[src/rtl/sys_arr_pkg.sv]
// Shared types for the systolic-array output path: bank life-cycle states,
// writeback read FSM states and the bank count of the ping-pong tile buffer.
package sys_arr_pkg;

  localparam int NUM_BANKS = 2;

  typedef enum logic [1:0] {
    EMPTY    = 2'd0,
    FILLING  = 2'd1,
    FULL     = 2'd2,
    DRAINING = 2'd3
  } bank_state_t;

  typedef enum logic {
    RD_IDLE   = 1'b0,
    RD_STREAM = 1'b1
  } rd_state_t;

endpackage

[src/rtl/sysarr_output_collector_if.sv]
// Writeback stream from the output collector.
// Handshake: a row transfers on every rising clk edge where wb_valid && wb_ready.
// While wb_valid is high and wb_ready low, wb_data/wb_row/wb_last are held
// stable and wb_valid stays high until the transfer happens.
interface sysarr_output_collector_if #(
  parameter int DW = 16,
  parameter int N  = 4
);
  logic                   wb_valid;
  logic                   wb_ready;
  logic [DW*N-1:0]        wb_data;
  logic [$clog2(N)-1:0]   wb_row;
  logic                   wb_last;

  modport master (output wb_valid, output wb_data, output wb_row, output wb_last, input wb_ready);
  modport slave  (input wb_valid, input wb_data, input wb_row, input wb_last, output wb_ready);
endinterface

[src/rtl/sysarr_out_bank.sv]
// One tile bank: N rows of DW*N bits plus a mask of rows received so far.
// clr and wr_en may coincide: the mask restarts with only the new row.
module sysarr_out_bank #(
  parameter int DW = 16,
  parameter int N  = 4
) (
  input  logic                 clk,
  input  logic                 nRST,
  input  logic                 wr_en,
  input  logic [$clog2(N)-1:0] wr_row,
  input  logic [DW*N-1:0]      wr_data,
  input  logic [$clog2(N)-1:0] rd_row,
  output logic [DW*N-1:0]      rd_data,
  output logic [N-1:0]         mask,
  input  logic                 clr
);

  logic [DW*N-1:0] rows_q [N];
  logic [N-1:0]    mask_q;
  logic [N-1:0]    mask_d;
  logic [N-1:0]    row_bit;

  // Next mask: optional clear, then set the bit of the row being written.
  always_comb begin
    row_bit         = '0;
    row_bit[wr_row] = 1'b1;
    mask_d          = (clr ? '0 : mask_q) | (wr_en ? row_bit : '0);
  end

  // Mask register; reset discards any partially received tile.
  always_ff @(posedge clk or negedge nRST) begin
    if (!nRST) mask_q <= '0;
    else       mask_q <= mask_d;
  end

  // Row storage; contents are only meaningful where the mask bit is set.
  always_ff @(posedge clk) begin
    if (wr_en) rows_q[wr_row] <= wr_data;
  end

  assign rd_data = rows_q[rd_row];
  assign mask    = mask_q;

endmodule

[src/rtl/sysarr_output_collector.sv]
// Systolic-array output collector: gathers result rows (any order) into a
// two-bank tile buffer and streams each complete tile to writeback in row order.
// Optional build macro SYSARR_OUT_RELU_EN: negative lanes are zeroed on write.
module sysarr_output_collector
  import sys_arr_pkg::*;
#(
  parameter int DW = 16,
  parameter int N  = 4
) (
  input  logic                      clk,
  input  logic                      nRST,
  input  logic                      out_en,
  input  logic [$clog2(N)-1:0]      row_out,
  input  logic [DW*N-1:0]           array_output,
  input  logic                      drained,
  output logic                      space_avail,
  sysarr_output_collector_if.master wb,
  output logic                      tile_done,
  output logic [15:0]               tile_cnt,
  output logic                      err_overflow,
  output logic                      err_dup,
  output logic                      err_partial,
  input  logic                      err_clr,
  output rd_state_t                 dbg_rd_state
);

  localparam int RW = $clog2(N);

  bank_state_t       bank_state_q [NUM_BANKS];
  bank_state_t       bank_state_d [NUM_BANKS];
  logic              wr_ptr_q, wr_ptr_d, rd_ptr_q, rd_ptr_d;
  rd_state_t         rd_state_q, rd_state_d;
  logic [RW-1:0]     rd_row_q, rd_row_d;
  logic              wb_valid_q, wb_valid_d;
  logic              tile_done_q, drained_q;
  logic [15:0]       tile_cnt_q;
  logic              err_ovf_q, err_dup_q, err_part_q;

  logic [DW*N-1:0]   bank_rd_data [NUM_BANKS];
  logic [N-1:0]      bank_mask    [NUM_BANKS];
  logic              bank_wr_en   [NUM_BANKS];
  logic              bank_clr     [NUM_BANKS];

  logic              hs, hs_last, freed, accept, mask_done, dup_set, ovf_set, part_set;
  logic [N-1:0]      row_bit, new_mask;
  logic [DW*N-1:0]   wr_data;
  logic              any_filling, any_space;

  // Write-side decode: acceptance, mask completion and error conditions.
  always_comb begin
    hs        = wb_valid_q && wb.wb_ready;
    hs_last   = hs && (rd_row_q == RW'(N-1));
    // The final handshake frees the bank the writer is waiting on.
    freed     = hs_last && (rd_ptr_q == wr_ptr_q);
    accept    = out_en && (bank_state_q[wr_ptr_q] == EMPTY ||
                           bank_state_q[wr_ptr_q] == FILLING || freed);
    row_bit          = '0;
    row_bit[row_out] = 1'b1;
    new_mask  = (freed ? '0 : bank_mask[wr_ptr_q]) | row_bit;
    mask_done = &new_mask;
    dup_set   = accept && !freed && bank_mask[wr_ptr_q][row_out];
    ovf_set   = out_en && !accept;
  end

  // Lane conditioning before storage.
  always_comb begin
    wr_data = array_output;
`ifdef SYSARR_OUT_RELU_EN
    for (int l = 0; l < N; l++) begin
      if (array_output[l*DW + DW-1]) wr_data[l*DW +: DW] = '0;
    end
`endif
  end

  // Space and partial-tile detection across banks.
  always_comb begin
    any_filling = 1'b0;
    any_space   = 1'b0;
    for (int b = 0; b < NUM_BANKS; b++) begin
      if (bank_state_q[b] == FILLING) any_filling = 1'b1;
      if (bank_state_q[b] == EMPTY || bank_state_q[b] == FILLING) any_space = 1'b1;
    end
    part_set = drained && !drained_q && any_filling;
  end

  // Next state: read FSM first, then the write side (which wins on a freed bank).
  always_comb begin
    bank_state_d = bank_state_q;
    wr_ptr_d     = wr_ptr_q;
    rd_ptr_d     = rd_ptr_q;
    rd_state_d   = rd_state_q;
    rd_row_d     = rd_row_q;
    wb_valid_d   = wb_valid_q;
    case (rd_state_q)
      RD_IDLE: begin
        if (bank_state_q[rd_ptr_q] == FULL) begin
          bank_state_d[rd_ptr_q] = DRAINING;
          rd_row_d               = '0;
          wb_valid_d             = 1'b1;
          rd_state_d             = RD_STREAM;
        end
      end
      RD_STREAM: begin
        if (hs_last) begin
          bank_state_d[rd_ptr_q] = EMPTY;
          rd_ptr_d               = ~rd_ptr_q;
          rd_row_d               = '0;
          // Claim the other bank immediately if it is already full.
          if (bank_state_q[~rd_ptr_q] == FULL) begin
            bank_state_d[~rd_ptr_q] = DRAINING;
            wb_valid_d              = 1'b1;
          end else begin
            wb_valid_d = 1'b0;
            rd_state_d = RD_IDLE;
          end
        end else if (hs) begin
          rd_row_d = rd_row_q + RW'(1);
        end
      end
      default: rd_state_d = RD_IDLE;
    endcase
    if (accept) begin
      bank_state_d[wr_ptr_q] = mask_done ? FULL : FILLING;
      if (mask_done) wr_ptr_d = ~wr_ptr_q;
    end
  end

  // State, pointers, counters and sticky errors (a new error beats err_clr).
  always_ff @(posedge clk or negedge nRST) begin
    if (!nRST) begin
      for (int b = 0; b < NUM_BANKS; b++) bank_state_q[b] <= EMPTY;
      wr_ptr_q    <= 1'b0;
      rd_ptr_q    <= 1'b0;
      rd_state_q  <= RD_IDLE;
      rd_row_q    <= '0;
      wb_valid_q  <= 1'b0;
      tile_done_q <= 1'b0;
      tile_cnt_q  <= '0;
      drained_q   <= 1'b0;
      err_ovf_q   <= 1'b0;
      err_dup_q   <= 1'b0;
      err_part_q  <= 1'b0;
    end else begin
      bank_state_q <= bank_state_d;
      wr_ptr_q     <= wr_ptr_d;
      rd_ptr_q     <= rd_ptr_d;
      rd_state_q   <= rd_state_d;
      rd_row_q     <= rd_row_d;
      wb_valid_q   <= wb_valid_d;
      tile_done_q  <= hs_last;
      if (hs_last) tile_cnt_q <= tile_cnt_q + 16'd1;
      drained_q    <= drained;
      err_ovf_q    <= ovf_set  || (err_ovf_q  && !err_clr);
      err_dup_q    <= dup_set  || (err_dup_q  && !err_clr);
      err_part_q   <= part_set || (err_part_q && !err_clr);
    end
  end

  for (genvar b = 0; b < NUM_BANKS; b++) begin : g_bank
    assign bank_wr_en[b] = accept  && (wr_ptr_q == 1'(b));
    assign bank_clr[b]   = hs_last && (rd_ptr_q == 1'(b));
    sysarr_out_bank #(.DW(DW), .N(N)) u_bank (
      .clk     (clk),
      .nRST    (nRST),
      .wr_en   (bank_wr_en[b]),
      .wr_row  (row_out),
      .wr_data (wr_data),
      .rd_row  (rd_row_q),
      .rd_data (bank_rd_data[b]),
      .mask    (bank_mask[b]),
      .clr     (bank_clr[b])
    );
  end

  assign wb.wb_valid   = wb_valid_q;
  assign wb.wb_row     = rd_row_q;
  assign wb.wb_last    = (rd_row_q == RW'(N-1));
  assign wb.wb_data    = wb_valid_q ? bank_rd_data[rd_ptr_q] : '0;
  assign space_avail   = any_space;
  assign tile_done     = tile_done_q;
  assign tile_cnt      = tile_cnt_q;
  assign err_overflow  = err_ovf_q;
  assign err_dup       = err_dup_q;
  assign err_partial   = err_part_q;
  assign dbg_rd_state  = rd_state_q;

endmodule

[src/flat_wrapper.sv]
// flat-port wrapper written by rule: the top's interface ports become plain ports
module sysarr_output_collector_flat import sys_arr_pkg::*;
#(
  parameter int DW = 16,
  parameter int N  = 4
)
  (clk, nRST, out_en, row_out, array_output, drained, space_avail, tile_done, tile_cnt, err_overflow, err_dup, err_partial, err_clr, dbg_rd_state, wb_wb_valid, wb_wb_data, wb_wb_row, wb_wb_last, wb_wb_ready);
  sysarr_output_collector_if #(.DW(DW), .N(N)) wb_i ();
  input  logic clk;
  input  logic nRST;
  input  logic out_en;
  input  logic [$clog2(N)-1:0] row_out;
  input  logic [DW*N-1:0] array_output;
  input  logic drained;
  output logic space_avail;
  output logic tile_done;
  output logic [15:0] tile_cnt;
  output logic err_overflow;
  output logic err_dup;
  output logic err_partial;
  input  logic err_clr;
  output rd_state_t dbg_rd_state;
  output wire logic [$bits(wb_i.wb_valid)-1:0] wb_wb_valid;
  output wire logic [$bits(wb_i.wb_data)-1:0] wb_wb_data;
  output wire logic [$bits(wb_i.wb_row)-1:0] wb_wb_row;
  output wire logic [$bits(wb_i.wb_last)-1:0] wb_wb_last;
  input wire logic [$bits(wb_i.wb_ready)-1:0] wb_wb_ready;
  assign wb_wb_valid = wb_i.wb_valid;
  assign wb_wb_data = wb_i.wb_data;
  assign wb_wb_row = wb_i.wb_row;
  assign wb_wb_last = wb_i.wb_last;
  assign wb_i.wb_ready = wb_wb_ready;
  sysarr_output_collector #(.DW(DW), .N(N)) u_core (.clk(clk), .nRST(nRST), .out_en(out_en), .row_out(row_out), .array_output(array_output), .drained(drained), .space_avail(space_avail), .wb(wb_i), .tile_done(tile_done), .tile_cnt(tile_cnt), .err_overflow(err_overflow), .err_dup(err_dup), .err_partial(err_partial), .err_clr(err_clr), .dbg_rd_state(dbg_rd_state));
endmodule
[config.mk]
export PLATFORM = asap7
export DESIGN_NAME = sysarr_output_collector_flat
export DESIGN_NICKNAME = d
export VERILOG_FILES = /design/src/rtl/sys_arr_pkg.sv /design/src/rtl/sysarr_output_collector_if.sv /design/src/rtl/sysarr_out_bank.sv /design/src/rtl/sysarr_output_collector.sv /design/src/flat_wrapper.sv
export SDC_FILE = /design/constraint.sdc
export NUM_CORES = 1
export LEC_CHECK = 0
export ABC_CLOCK_PERIOD_IN_PS = 600
export BUFFER_PORTS_ARGS = -buffer_cell BUFx2_ASAP7_75t_R
export CAP_MARGIN = 5
export CORE_ASPECT_RATIO = 1.4
export CORE_MARGIN = 1.5
export CORE_UTILIZATION = 50
export CORNER = BC
export CTS_CLUSTER_SIZE = 20
export DETAILED_ROUTE_END_ITERATION = 10
export PLACE_DENSITY_LB_ADDON = 0.25
export SYNTH_ARGS = -nofsm -noshare
export SYNTH_HDL_FRONTEND = slang
export SYNTH_SLANG_ARGS = --single-unit
[constraint.sdc]
# times in ps, capacitances in fF
create_clock -name clk -period 600 [get_ports clk]
set_input_delay 30 -clock clk [delete_from_list [all_inputs] [get_ports clk]]
set_output_delay 30 -clock clk [all_outputs]
set_load 0.5 [all_outputs]
# After elaboration in Yosys (flattened, before gate mapping)
# Memories as Yosys holds them, arrays and structs flattened.
# Index checks and enable logic that the tools add are counted.
# totals
ff_bits,39
latch_bits,0
ram_bits,512
mem_bits_ro,0
inputBits,72
out_inout_bits,90
mem_count,2
# op_classes
add_sub_neg,2
multipliers,0
div_mod_pow,0
magnitude_cmp,8
eq_ne,10
n_shift,0
n_mux,57
bitwise_logic,13
reduce_logical,39
# memory_table
memory,words,word_bits,read_ports,rd_clocked_by_memory_dff,write_ports,line,source
u_core.g_bank[0].u_bank.rows_q,4,64,1,0,1,sysarr_out_bank.sv:18,logic [DW*N-1:0] rows_q [N];
u_core.g_bank[1].u_bank.rows_q,4,64,1,0,1,sysarr_out_bank.sv:18,
# ops
operator,n
64-bit two-way mux,4
4-bit two-way mux,12
2-bit two-way mux,16
1-bit logical AND,20
4-bit OR,5
"16-bit by 1-bit adder with 16-bit output, second input constant",1
1-bit two-way mux,15
4-bit one-hot mux with 2 select lines,1
1-bit logical OR,7
2-bit demux with 1-bit select,3
"2-bit by 1-bit == test with 1-bit output, second input constant",3
"2-bit == test, second input constant",3
"2-bit greater-or-equal comparator, second input constant",3
2-bit logical NOT,3
"2-bit by 1-bit less-than comparator with 1-bit output, second input constant",3
1-bit inverter with 2-bit output,3
2-bit AND reduction,3
5-bit AND reduction,1
4-bit bitwise AND,1
4-bit bitwise mux,1
1-bit logical NOT,4
4-bit inverter,1
1-bit one-hot mux with 2 select lines,2
2-bit one-hot mux with 2 select lines,1
other kinds (11),13

# Longest topological paths before layout
# Gate-level depths: netlist of the first run.
# logic_depth
ltp_word,13
mapped_depth,10
depth_no_buf,6

# By module
# From an unflattened synthesis of the first run, not the netlist that was laid out.
# hier_totals
hier_cells,3404
hier_area_um2,410.179
# modules_own_cells
mod,instances,cells_per_inst,area_each_um2,seq_area_each_um2
sysarr_out_bank (u_core.g_bank[1].u_bank),1,1503,183.446,76.166
sysarr_out_bank (u_core.g_bank[0].u_bank),1,1503,182.804,76.166
sysarr_output_collector,1,398,43.930,11.751

# Worst setup path after synthesis of the first run
# Ideal clock, no wire load.
# synth_path
path_type,register to register
from,reg u_core.rd_ptr_q
to,mem u_core.g_bank[1].u_bank.rows_q[3][54] in the netlist's numbering
arrival_time_ps,223.6
setup_slack_ps,361.2
path_stages_with_launch,11
period_less_slack_ps,238.8
path_cell_list,DFFASRHQNx1 BUFx3 XNOR2x2 AND4x1 OA211x2 BUFx3 AND3x1 BUFx3 BUFx4f AND2x2 AO21x1
# synth_between
elab_chain_cells,7
# synth_rtl
item,line,source
start: declaration,sysarr_output_collector.sv:31,"logic wr_ptr_q, wr_ptr_d, rd_ptr_q, rd_ptr_d;"
start signal: assignment,sysarr_output_collector.sv:146,rd_ptr_q <= rd_ptr_d;
1-bit == test,sysarr_output_collector.sv:54,freed = hs_last && (rd_ptr_q == wr_ptr_q);
1-bit logical AND,sysarr_output_collector.sv:54,
1-bit logical OR,sysarr_output_collector.sv:56,bank_state_q[wr_ptr_q] == FILLING || freed);
1-bit logical AND,sysarr_output_collector.sv:55,accept = out_en && (bank_state_q[wr_ptr_q] == EMPTY ||
1-bit logical AND,sysarr_output_collector.sv:160,assign bank_wr_en[b] = accept && (wr_ptr_q == 1'(b));
1-bit two-way mux,sysarr_out_bank.sv:38,if (wr_en) rows_q[wr_row] <= wr_data;
1-bit two-way mux (implied by the code),sysarr_out_bank.sv:38,
end: declaration,sysarr_out_bank.sv:18,
# No other way between the ends.

# Worst setup path in the final report of the first run
# layout_path
from,reg u_core.rd_ptr_q
to,out wb_wb_data[63]
# layout_between
elab_chain_cells,5
# layout_rtl
item,line,source
1-bit inverter with 2-bit output (implied by the code),sysarr_output_collector.sv:178,assign wb.wb_data = wb_valid_q ? bank_rd_data[rd_ptr_q] : '0;
64-bit two-way mux (implied by the code) (3 in a row),sysarr_output_collector.sv:178,
64-bit two-way mux,sysarr_output_collector.sv:178,
end: declaration,flat_wrapper.sv:24,output wire logic [$bits(wb_i.wb_data)-1:0] wb_wb_data;
# No other way between the ends. The select of a mux whose other input is x is not followed.

==> qor.yml, run 1 <==
clock_network:
  cts_buffer_depth: 3
  cts_tree: "done"
  cts_hold_buf: 278
  cts_root_buf: "BUFx8"
  cts_resized: 0
  post-cts-setup-buffers: 0
  clock_latency_ps: 82
  htree_num_levels: 1
  cts-buffers-inserted: 31
  clkTransAtPathRegs_ps: 17
  clock_sinks: 551
layout:
  drive_gt1_frac: 0.293
  area_growth_pct: 9.71
  fin_util: 0.554
  most-common-layout-cells: "645 x AO21x1, 512 x DFFHQNx1, 444 x BUFx2"
  fin_nets: 3317
  antenna_cells: 0
  n_fill_cell: 3800
  stdcell_count: 3486
  layout_commonest_cell: "AO21x1"
  post-route-cell-area_um2: 404
global_routing:
  grt_overflow: 0
  grt_pass1_vias: 24874
  grt_pass1_wl_um: 13200
  grt_max_degree: 125
  grt_usage: 0.110
setup_path:
  required_ps: 570
  cp.arrival_ps: 510
  start_kind: "flip-flop"
  cp_max_fo: 70
  endpoint_kind: "output port"
  critical_path_class: "flip-flop to output port"
yosys:
  netlist.area_leader.share: 0.405
  syn_area_um2: 368
  ys_types: 28
  synth_top_cell_by_area: "DFFHQNx1"
  synth-seq-cells: 551
  synth.yosys.seq_area_share: 0.445
  synthCells: 2947
  synth.avg_cell_area_um2: 0.125
  synth_area_leaders: "DFFHQNx1 41%, AO21x1 15%, OA211x2 8.4%"
  yosys_warnings: 1
floorplan:
  coreArea_um2: 729
  start_util: 0.505
  num_rows: 118
  die_h_um: 35.1
  die_w_um: 25.9
  io_pins: 162
  dieArea_um2: 911
run_status:
  outcome: "complete, but fails checks"
  violations: "negative hold slack"
timing:
  period_minus_slack_ps: 540
  worstMarginPinSlew_ps: 292
  setup_viol: 0
  fmax_mhz: 1850
  tns_ps: 0
  whs_ps: -1.10
  finalCritPeriodShare: 0.900
  finalHoldViolCount: 2
  slew_headroom: 0.0873
  final-max-slew-violation-count: 0
  rsz0062_at_grt: "false"
  fin_skew_ps: 11.9
detailed_routing:
  vias: 26715
  drc: 0
  highest-signal-layer: "M5"
  m2_length_um: 3080
  wl_um: 8610
  drtPass1Iterations: 4
  routedWlPerCell_um: 2.47
  drtAntennaViolNets: 0
  wl_m3_um: 4610
  dr.first_iter.drc_count: 679
  vias_per_cell: 7.66
  wl_m4_um: 700
pwr:
  p_leak_nw: 239
  ir_drop_mv: 5.44
  power_per_cell_area_nw_per_um2: 18300
place:
  placedCellCount: 3169
  portBuffers: 161
  place_area_um2: 373
  gp_congestion: 0.548
  dp_hpwl_um: 4870
hold_path:
  hold_path.class: "primary input to asynchronous set/reset pin"
flow_run:
  cap_viol_max_count: 0
==> final timing paths <==
kind / from / endpoint / slack [ps] / cells past startpoint
worst max-delay path: u_core.rd_ptr_q / wb_wb_data[63] / 60 / 6
worst min-delay path: nRST / u_core.tile_cnt[1] / -1 / 4
worst max register to register: u_core.rd_ptr_q / u_core.wb.wb_row[1] / 148 / 7
worst min register to register: u_core.g_bank[0].u_bank.mask[0] / u_core.g_bank[0].u_bank.mask[0] / 38 / 1
max in group asynchronous: nRST / u_core.g_bank[0].u_bank.mask[1] / 557 / 4
min in group clk: out_en / u_core.err_overflow / 4 / 5
==> where the power goes <==
group / switching [mW] / internal (mW)
logic: 1.51 / 1.86
clock network: 0.476 / 0.470
registers: 0.422 / 2.64
total: 2.41 / 4.97
==> Yosys cell counts, drive strengths merged <==
cell / count
DFFASRHQN: 39
OAI21: 13
AND4: 3
DFFHQN: 512
OA22: 1
AOI21: 6
NOR2: 325
OR4: 5
AND2: 143
AO211: 1
NAND2: 204
OR5: 4
AO32: 2
AO22: 2
XNOR2: 14
AO21: 645
BUF: 240
OA211: 264
OR2: 4
INV: 301
TIEHI: 1
AND3: 132
OA21: 13
OR3: 73
==> stage by stage <==
step | power, mW | worst slack (ps) | hold slack (ps)
after global routing | 7.61 | 54.8 | 0.0131
after global placement | 6.28 | 204 | 32.5
after floorplan | 5.81 | 361 | 13.1
after CTS | 7.37 | 117 | 0.330
after detailed placement | 6.32 | 204 | 32.5
final | 7.39 | 59.8 | -1.10
==> flip-flops by register name, indices dropped and copies added (netlist names) <==
register,flops
u_core.err_dup,1
u_core.rd_ptr_q,1
u_core.g_bank.u_bank.rows_q,512
u_core.wb.wb_row,2
u_core.bank_state_q,4
u_core.g_bank.u_bank.mask,8
u_core.wb.wb_valid,1
u_core.dbg_rd_state,1
u_core.tile_done,1
u_core.err_overflow,1
u_core.err_partial,1
u_core.tile_cnt,16
u_core.drained_q,1
u_core.wr_ptr_q,1
==> worst max-delay path: stages, from the launching register on <==
cell and delay, ps:
DFFASRHQNx1 45, BUFx3 36, INVx2 96, BUFx3 55
OR3x1 37, OA211x2 28, BUFx2 16
==> cells by family after synthesis <==
kind of cell / synth area share
buffers and inverters: 0.0868
other: 0.000119
DFF: 0.445
xor gates and xnor gates: 0.00617
and+or+nand+nor: 0.213
AOI/OAI and AO/OA: 0.249
==> cell type report <==
type	instances	area [um^2]	area share
clock buffer	36	9.87	0.0244
clock inverter	2	0.467	0.00115
inverter	301	13.2	0.0327
multi-input combinational	1854	173	0.427
sequential	551	164	0.406
tap	236	6.88	0.0170
tie	39	1.71	0.00422
timing repair buffer	467	35.2	0.0871
==> per-layer routing <==
layer  track usage  up-vias
M1               -    10307
M2           0.240    14774
M3           0.254     1442
M4          0.0154      192
M5          0.0190        0
M6               0        0
M7               0        -
Power figures use the tool's default switching activity.
==> inputs of run 2 (changes only) <==
- CORE_ASPECT_RATIO: 1.4 -> default
==> run 2 against run 1 <==
Against the previous run: the flow now finishes without violations; setup slack improved by 12 ps; hold slack improved by 6.8 ps; sequential power hardly changed; critical path type unchanged; critical endpoint is now wb_wb_data[21]; largest cell class unchanged; largest power group unchanged.
==> qor.yml, run 2 (synthesis gave the netlist of run 1 again) <==
run_status:
  outcome: "finished, final reports clean"
setup_path:
  required_ps: 570  # about the same
  cp.arrival_ps: 498  # -12 ps
  worstReg2RegStart: "u_core.wb.wb_row[1]"
  start_kind: "flip-flop"
  cp_max_fo: 93  # +33%
  endpoint_kind: "output port"
  critical_path_class: "flip-flop to output port"
  rrSetupSlack_ps: 162  # +15 ps
  worstSetupStartpoint: "u_core.wb.wb_row[1]"
global_routing:
  grt_max_degree: 130  # +4.0%
  grt.busiest_layer: "M2"
  grt_usage: 0.107  # -0.00272
  grt_use_m4: 0.0220  # +0.00655
  globalRoutem3Util: 0.230  # -0.0239
  grt_pass1_vias: 24500  # -1.5%
  grt_pass1_wl_um: 12800  # -2.5%
  grt_overflow: 0  # unchanged
  grt.m2_usage: 0.254  # +0.0140
floorplan:
  start_util: 0.503  # -0.00169
  die_h_um: 30.1  # -14%
  coreArea_um2: 732  # +0.34%
  io_pins: 162  # unchanged
  dieArea_um2: 909  # -0.25%
  die_w_um: 30.1  # +16%
  num_rows: 100  # -15%
detailed_routing:
  routedWlPerCell_um: 2.38  # -3.5%
  vias: 26624  # -0.34%
  drc: 0  # unchanged
  dr.first_iter.drc_count: 751  # +11%
  drtAntennaViolNets: 0  # unchanged
  wl_um: 8320  # -3.3%
  drtPass1Iterations: 4  # unchanged
  vias_per_cell: 7.62  # -0.51%
timing:
  period_minus_slack_ps: 528  # -12.2 ps
  setup_viol: 0  # unchanged
  rsz0062_at_grt: "false"
  tns_ps: 0  # unchanged
  worstMarginPinSlew_ps: 295  # +2.76 ps
  finalCritPeriodShare: 0.880  # -0.0203
  fin_ws_ps: 72.0  # +12.2 ps
  finalHoldViolCount: 0  # -2
  final-max-slew-violation-count: 0  # unchanged
  fmax_mhz: 1890  # +2.3%
  slew_headroom: 0.0787  # -0.00863
  fin_skew_ps: 10.1  # -1.82 ps
  whs_ps: 5.67  # +6.77 ps
clock_network:
  htree_num_levels: 1  # unchanged
  cts_buffer_depth: 3  # unchanged
  cts_tree: "done"
  clock_latency_ps: 78  # -4 ps
  clock_sinks: 551  # unchanged
  cts-buffers-inserted: 31  # unchanged
  cts_root_buf: "BUFx8"
  clkTransAtPathRegs_ps: 15  # -2 ps
layout:
  largest_reg_flops: 512  # unchanged
  regMostFlops: "u_core.g_bank.u_bank.rows_q"
  fin_util: 0.551  # -0.00347
  layout_commonest_cell: "AO21x1"
  drive_gt1_frac: 0.290  # -0.00258
  antenna_cells: 0  # unchanged
  fin_nets: 3303  # -0.42%
  area_growth_pct: 9.39
  most-common-layout-cells: "645 x AO21x1, 512 x DFFHQNx1, 444 x BUFx2"
pwr:
  p_leak_nw: 237  # -0.77%
  ir_drop_mv: 5.86  # +7.7%
  total_power_mw: 7.40  # +0.11%
  power_per_cell_area_nw_per_um2: 18400  # +0.40%
place:
  portBuffers: 161  # unchanged
  dp_hpwl_um: 4570  # -6.2%
  gp_congestion: 0.547  # -0.18%
  pre_cts_slack_ps: 161  # -42.6 ps
flow_run:
  cap_viol_max_count: 0  # unchanged
hold_path:
  hold_path.class: "primary input to asynchronous set/reset pin"
run 2: area by class of cell:
type	count	area (um^2)
Fill cell	3741	329
Clock inverter	1	0.0729
Multi-Input combinational cell	1854	173
Tie cell	39	1.71
Clock buffer	42	10.4
Sequential cell	551	164
Tap cell	251	7.32
Timing Repair Buffer	453	33.5
Inverter	301	13.2
run 2: per-layer routing:
metal,wire (um),part of all wire
M5,171,0.021
M3,4120,0.50
M7,0,0
M6,0,0
M4,825,0.099
M2,3200,0.38
run 2: worst paths after layout:
kind,to,depth (start not counted)
worst min-delay path,u_core.tile_cnt[4],4
min in group clk,u_core.wb.wb_row[1],6
worst min register to register,u_core.g_bank[0].u_bank.mask[2],1
max in group asynchronous,u_core.g_bank[1].u_bank.mask[2],4
worst max register to register,u_core.g_bank[1].u_bank.rows_q[2][63],6
worst max-delay path,wb_wb_data[21],6
run 2: what timing repair did:
action                    CTS  global route
setup buffers               0             0
hold endpoints to repair  560             0
resized for setup           0             0
hold buffers              273             0
run 2: where the power goes:
part | switching [mW] | internal [mW] | total, mW | leakage (nW)
combinational | 1.50 | 1.87 | 3.37 | 143
sequential | 0.429 | 2.64 | 3.07 | 84.3
clock | 0.472 | 0.480 | 0.953 | 10.2
run 2: critical path, stage by stage, from the launching register on:
cell         delay [ps]
DFFASRHQNx1         108
INVx2               113
BUFx3                56
OA211x2              51
OR3x1                20
OA211x2              26
BUFx2                15
run 2: metrics by stage:
| step | std cells | area [um^2] |
|---|---|---|
| finish | 3492 | 403 |
| global route | 3492 | 403 |
| CTS | 3492 | 403 |
| detailed placement | 3176 | 373 |
| global placement | 3176 | 373 |
| floorplan | 2985 | 370 |
==> inputs of run 3 (changes only) <==
- CORE_MARGIN: 1.5 -> 0.5
- SYNTH_HIERARCHICAL: default -> 1
- SYNTH_MINIMUM_KEEP_SIZE: default -> 0
==> run 3 against run 2 <==
Against the previous run: clock skew rose by 2.5 ps; global-route usage is 2.4 points higher; area after synthesis up 11%; critical path depth increased by 3; cell count increased by 10%; via count rose by 14%; die area decreased by 3.3%; first-iteration DRC count decreased by 13%; largest cell class unchanged.
==> qor.yml, run 3 <==
timing:
  finalHoldViolCount: 0  # unchanged
  finalCritPeriodShare: 0.829  # -0.0515
  rsz0062_at_grt: "false"
  whs_ps: 1.92  # -3.75 ps
  period_minus_slack_ps: 497  # -30.9 ps
  slew_headroom: 0.00229  # -0.0764
  final-max-slew-violation-count: 0  # unchanged
  fmax_mhz: 2010  # +6.2%
  worstMarginPinSlew_ps: 319  # +24.4 ps
  fin_ws_ps: 103  # +30.9 ps
  tns_ps: 0  # unchanged
  fin_skew_ps: 12.5  # +2.47 ps
  setup_viol: 0  # unchanged
layout:
  post-route-cell-area_um2: 432  # +7.2%
  fin_nets: 3656  # +11%
  layout_commonest_cell: "INVx1"
  multi_input_area_um2: 192  # +11%
  antenna_cells: 0  # unchanged
  most-common-layout-cells: "552 x INVx1, 512 x DFFHQNx1, 378 x BUFx2"
  stdcell_count: 3853  # +10%
  largest_reg_flops: 512  # unchanged
  regMostFlops: "u_core/g_bank.u_bank/rows_q"
  drive_gt1_frac: 0.401  # +0.111
  fin_util: 0.533  # -0.0171
  n_fill_cell: 4196  # +12%
  area_growth_pct: 5.33
  regArea_um2: 164  # unchanged
yosys:
  ys_types: 35  # +25%
  synthTopCellsByCount: "557 x INVx1, 512 x DFFHQNx1, 301 x AO21x1"
  synth-seq-cells: 551  # unchanged
  yosys_warnings: 35  # +34
  synth.avg_cell_area_um2: 0.120  # -3.6%
  synth_area_leaders: "DFFHQNx1 36%, AO21x2 7.3%, OA21x2 6.6%"
  syn_area_um2: 410  # +11%
  synthArstFlopShare: 0.0708  # unchanged
  synthCells: 3404  # +16%
  synth.yosys.seq_area_share: 0.400  # -0.0454
  synth_top_cell_by_area: "DFFHQNx1"
  netlist.area_leader.share: 0.364  # -0.0413
  yosysMostFrequentCell: "INVx1"
  synthFlopType: "DFFHQNx1"
place:
  portBuffers: 161  # unchanged
  pre_cts_slack_ps: 175  # +13.6 ps
  gp_congestion: 0.542  # -0.84%
  dp_hpwl_um: 5120  # +12%
  place_area_um2: 406  # +8.9%
  placedCellCount: 3599  # +13%
pwr:
  power_per_cell_area_nw_per_um2: 18700  # +1.7%
  ir_drop_mv: 5.63  # -3.8%
  total_power_mw: 8.06  # +9.0%
  p_leak_nw: 254  # +7.2%
setup_path:
  critPathTopFamily: "buffers and inverters"
  required_ps: 570  # about the same
  crit_top_cell: "AND2x2"
  crit_path_cell_trace: "INVx2 -> INVx1 -> BUFx6f -> OA211x2 -> AO21x2 -> AND2x2 -> AO21x1 -> AND2x2 -> BUFx2"
  cp.arrival_ps: 467  # -31 ps
  worstReg2RegStart: "u_core/wr_ptr_q"
  cp_slowest_cell: "INVx1"
  reg2reg_depth: 8  # +2
  critical_path_class: "flip-flop to output port"
  path_buf_inv: 4  # +1
  critical_path.max_stage_delay_ps: 96  # -17 ps
  crit_cells: 9  # +3
  rrSetupSlack_ps: 174  # +11 ps
  endpoint_kind: "output port"
  cp_max_fo: 37  # -60%
  start_kind: "flip-flop"
  endpoint: "wb_wb_data[59]"
  worstSetupStartpoint: "u_core/wb.wb_row[0]"
  r2r-end: "u_core/g_bank[0].u_bank/rows_q[0][18]"
clock_network:
  cts_buffer_depth: 3  # unchanged
  htree_num_levels: 1  # unchanged
  cts_resized: 0  # unchanged
  cts-buffers-inserted: 31  # unchanged
  cts_tree: "done"
  clock_latency_ps: 83  # +5 ps
  clkTransAtPathRegs_ps: 14  # about the same
  clock_sinks: 551  # unchanged
  cts_root_buf: "BUFx8"
detailed_routing:
  wl_m3_um: 5020  # +22%
  wl_m4_um: 921  # +12%
  drtPass1Iterations: 4  # unchanged
  m2_length_um: 3820  # +19%
  vias_per_cell: 7.89  # +3.5%
  drtAntennaViolNets: 0  # unchanged
  wl_um: 9940  # +19%
  dr.first_iter.drc_count: 652  # -13%
  vias: 30404  # +14%
  routedWlPerCell_um: 2.58  # +8.3%
  drc: 0  # unchanged
floorplan:
  die_w_um: 29.6  # -1.7%
  num_rows: 105  # +5.0%
  io_pins: 162  # unchanged
  start_util: 0.506  # +0.00320
  die_h_um: 29.6  # -1.7%
  dieArea_um2: 879  # -3.3%
  coreArea_um2: 810  # +11%
run_status:
  outcome: "finished, final reports clean"
global_routing:
  grt_overflow: 0  # unchanged
  grt_pass1_vias: 27910  # +14%
  grt_pass1_wl_um: 15000  # +17%
  grt_max_degree: 136  # +4.6%
  grt_usage: 0.131  # +0.0237
hold_path:
  hold_path.class: "primary input to asynchronous set/reset pin"
flow_run:
  cap_viol_max_count: 0  # unchanged
## run 3: changes by cell type after synthesis, moves of 133 or more
cell,before,now
AO21x2,0,292
NOR2x1,325,141
OA21x2,13,264
AO21x1,645,301
OA211x2,264,131
INVx1,301,557
## run 3: where the power goes
group          leakage, nW  internal, mW  switching, mW
clock                 10.3         0.486          0.484
combinational          162          2.27           1.76
sequential            82.5          2.68          0.374
total                  254          5.44           2.62
## run 3: what timing repair did
item / 4_1_cts / 5_1_grt
endpoints found under the hold margin: 564 / 0
setup buffers: 0 / 0
hold buffers: 215 / 0
## run 3: tightest hold or removal path, stage by stage
cell   delay (ps)
BUFx2          10
BUFx2          12
BUFx2          11
BUFx2          47
## run 3: layout make-up
type                    instances  share of cell area
well taps                     263              0.0178
inverters                     563              0.0574
flip-flops and latches        551               0.380
tie cells                      39             0.00395
clock inverters                 2            0.000506
clock buffers                  37              0.0236
repair buffers                409              0.0719
multi-input cells            1989               0.445
## run 3: layer usage
metal,track usage,part of all wire,vias to the layer above
M7,0,0,-
M4,0.0205,0.093,202
M5,0.0159,0.018,0
M2,0.313,0.38,16702
M1,-,-,11499
M3,0.283,0.51,2001
M6,0,0,0
## run 3: logic make-up after synthesis
| logic type | count (synthesis) | share of synthesized area |
|---|---|---|
| AOI/OAI and AO/OA | 1000 | 0.243 |
| xor gates and xnor gates | 16 | 0.00633 |
| buffers and inverters | 861 | 0.132 |
| DFF | 551 | 0.400 |
| other | 3 | 0.000320 |
| and+or+nand+nor | 973 | 0.218 |
## run 3: worst min path at each step
| stage | from | end | cells past startpoint |
|---|---|---|---|
| 6_report | nRST | u_core/tile_cnt[9] | 4 |
| 5_1_grt | nRST | u_core/tile_cnt[9] | 4 |
| 4_1_cts | drained | u_core/drained_q | 6 |
| 3_5_place_dp | drained | u_core/drained_q | 1 |
| 3_3_place_gp | drained | u_core/drained_q | 1 |
| 2_1_floorplan | nRST | u_core/bank_state_q[0] | 0 |
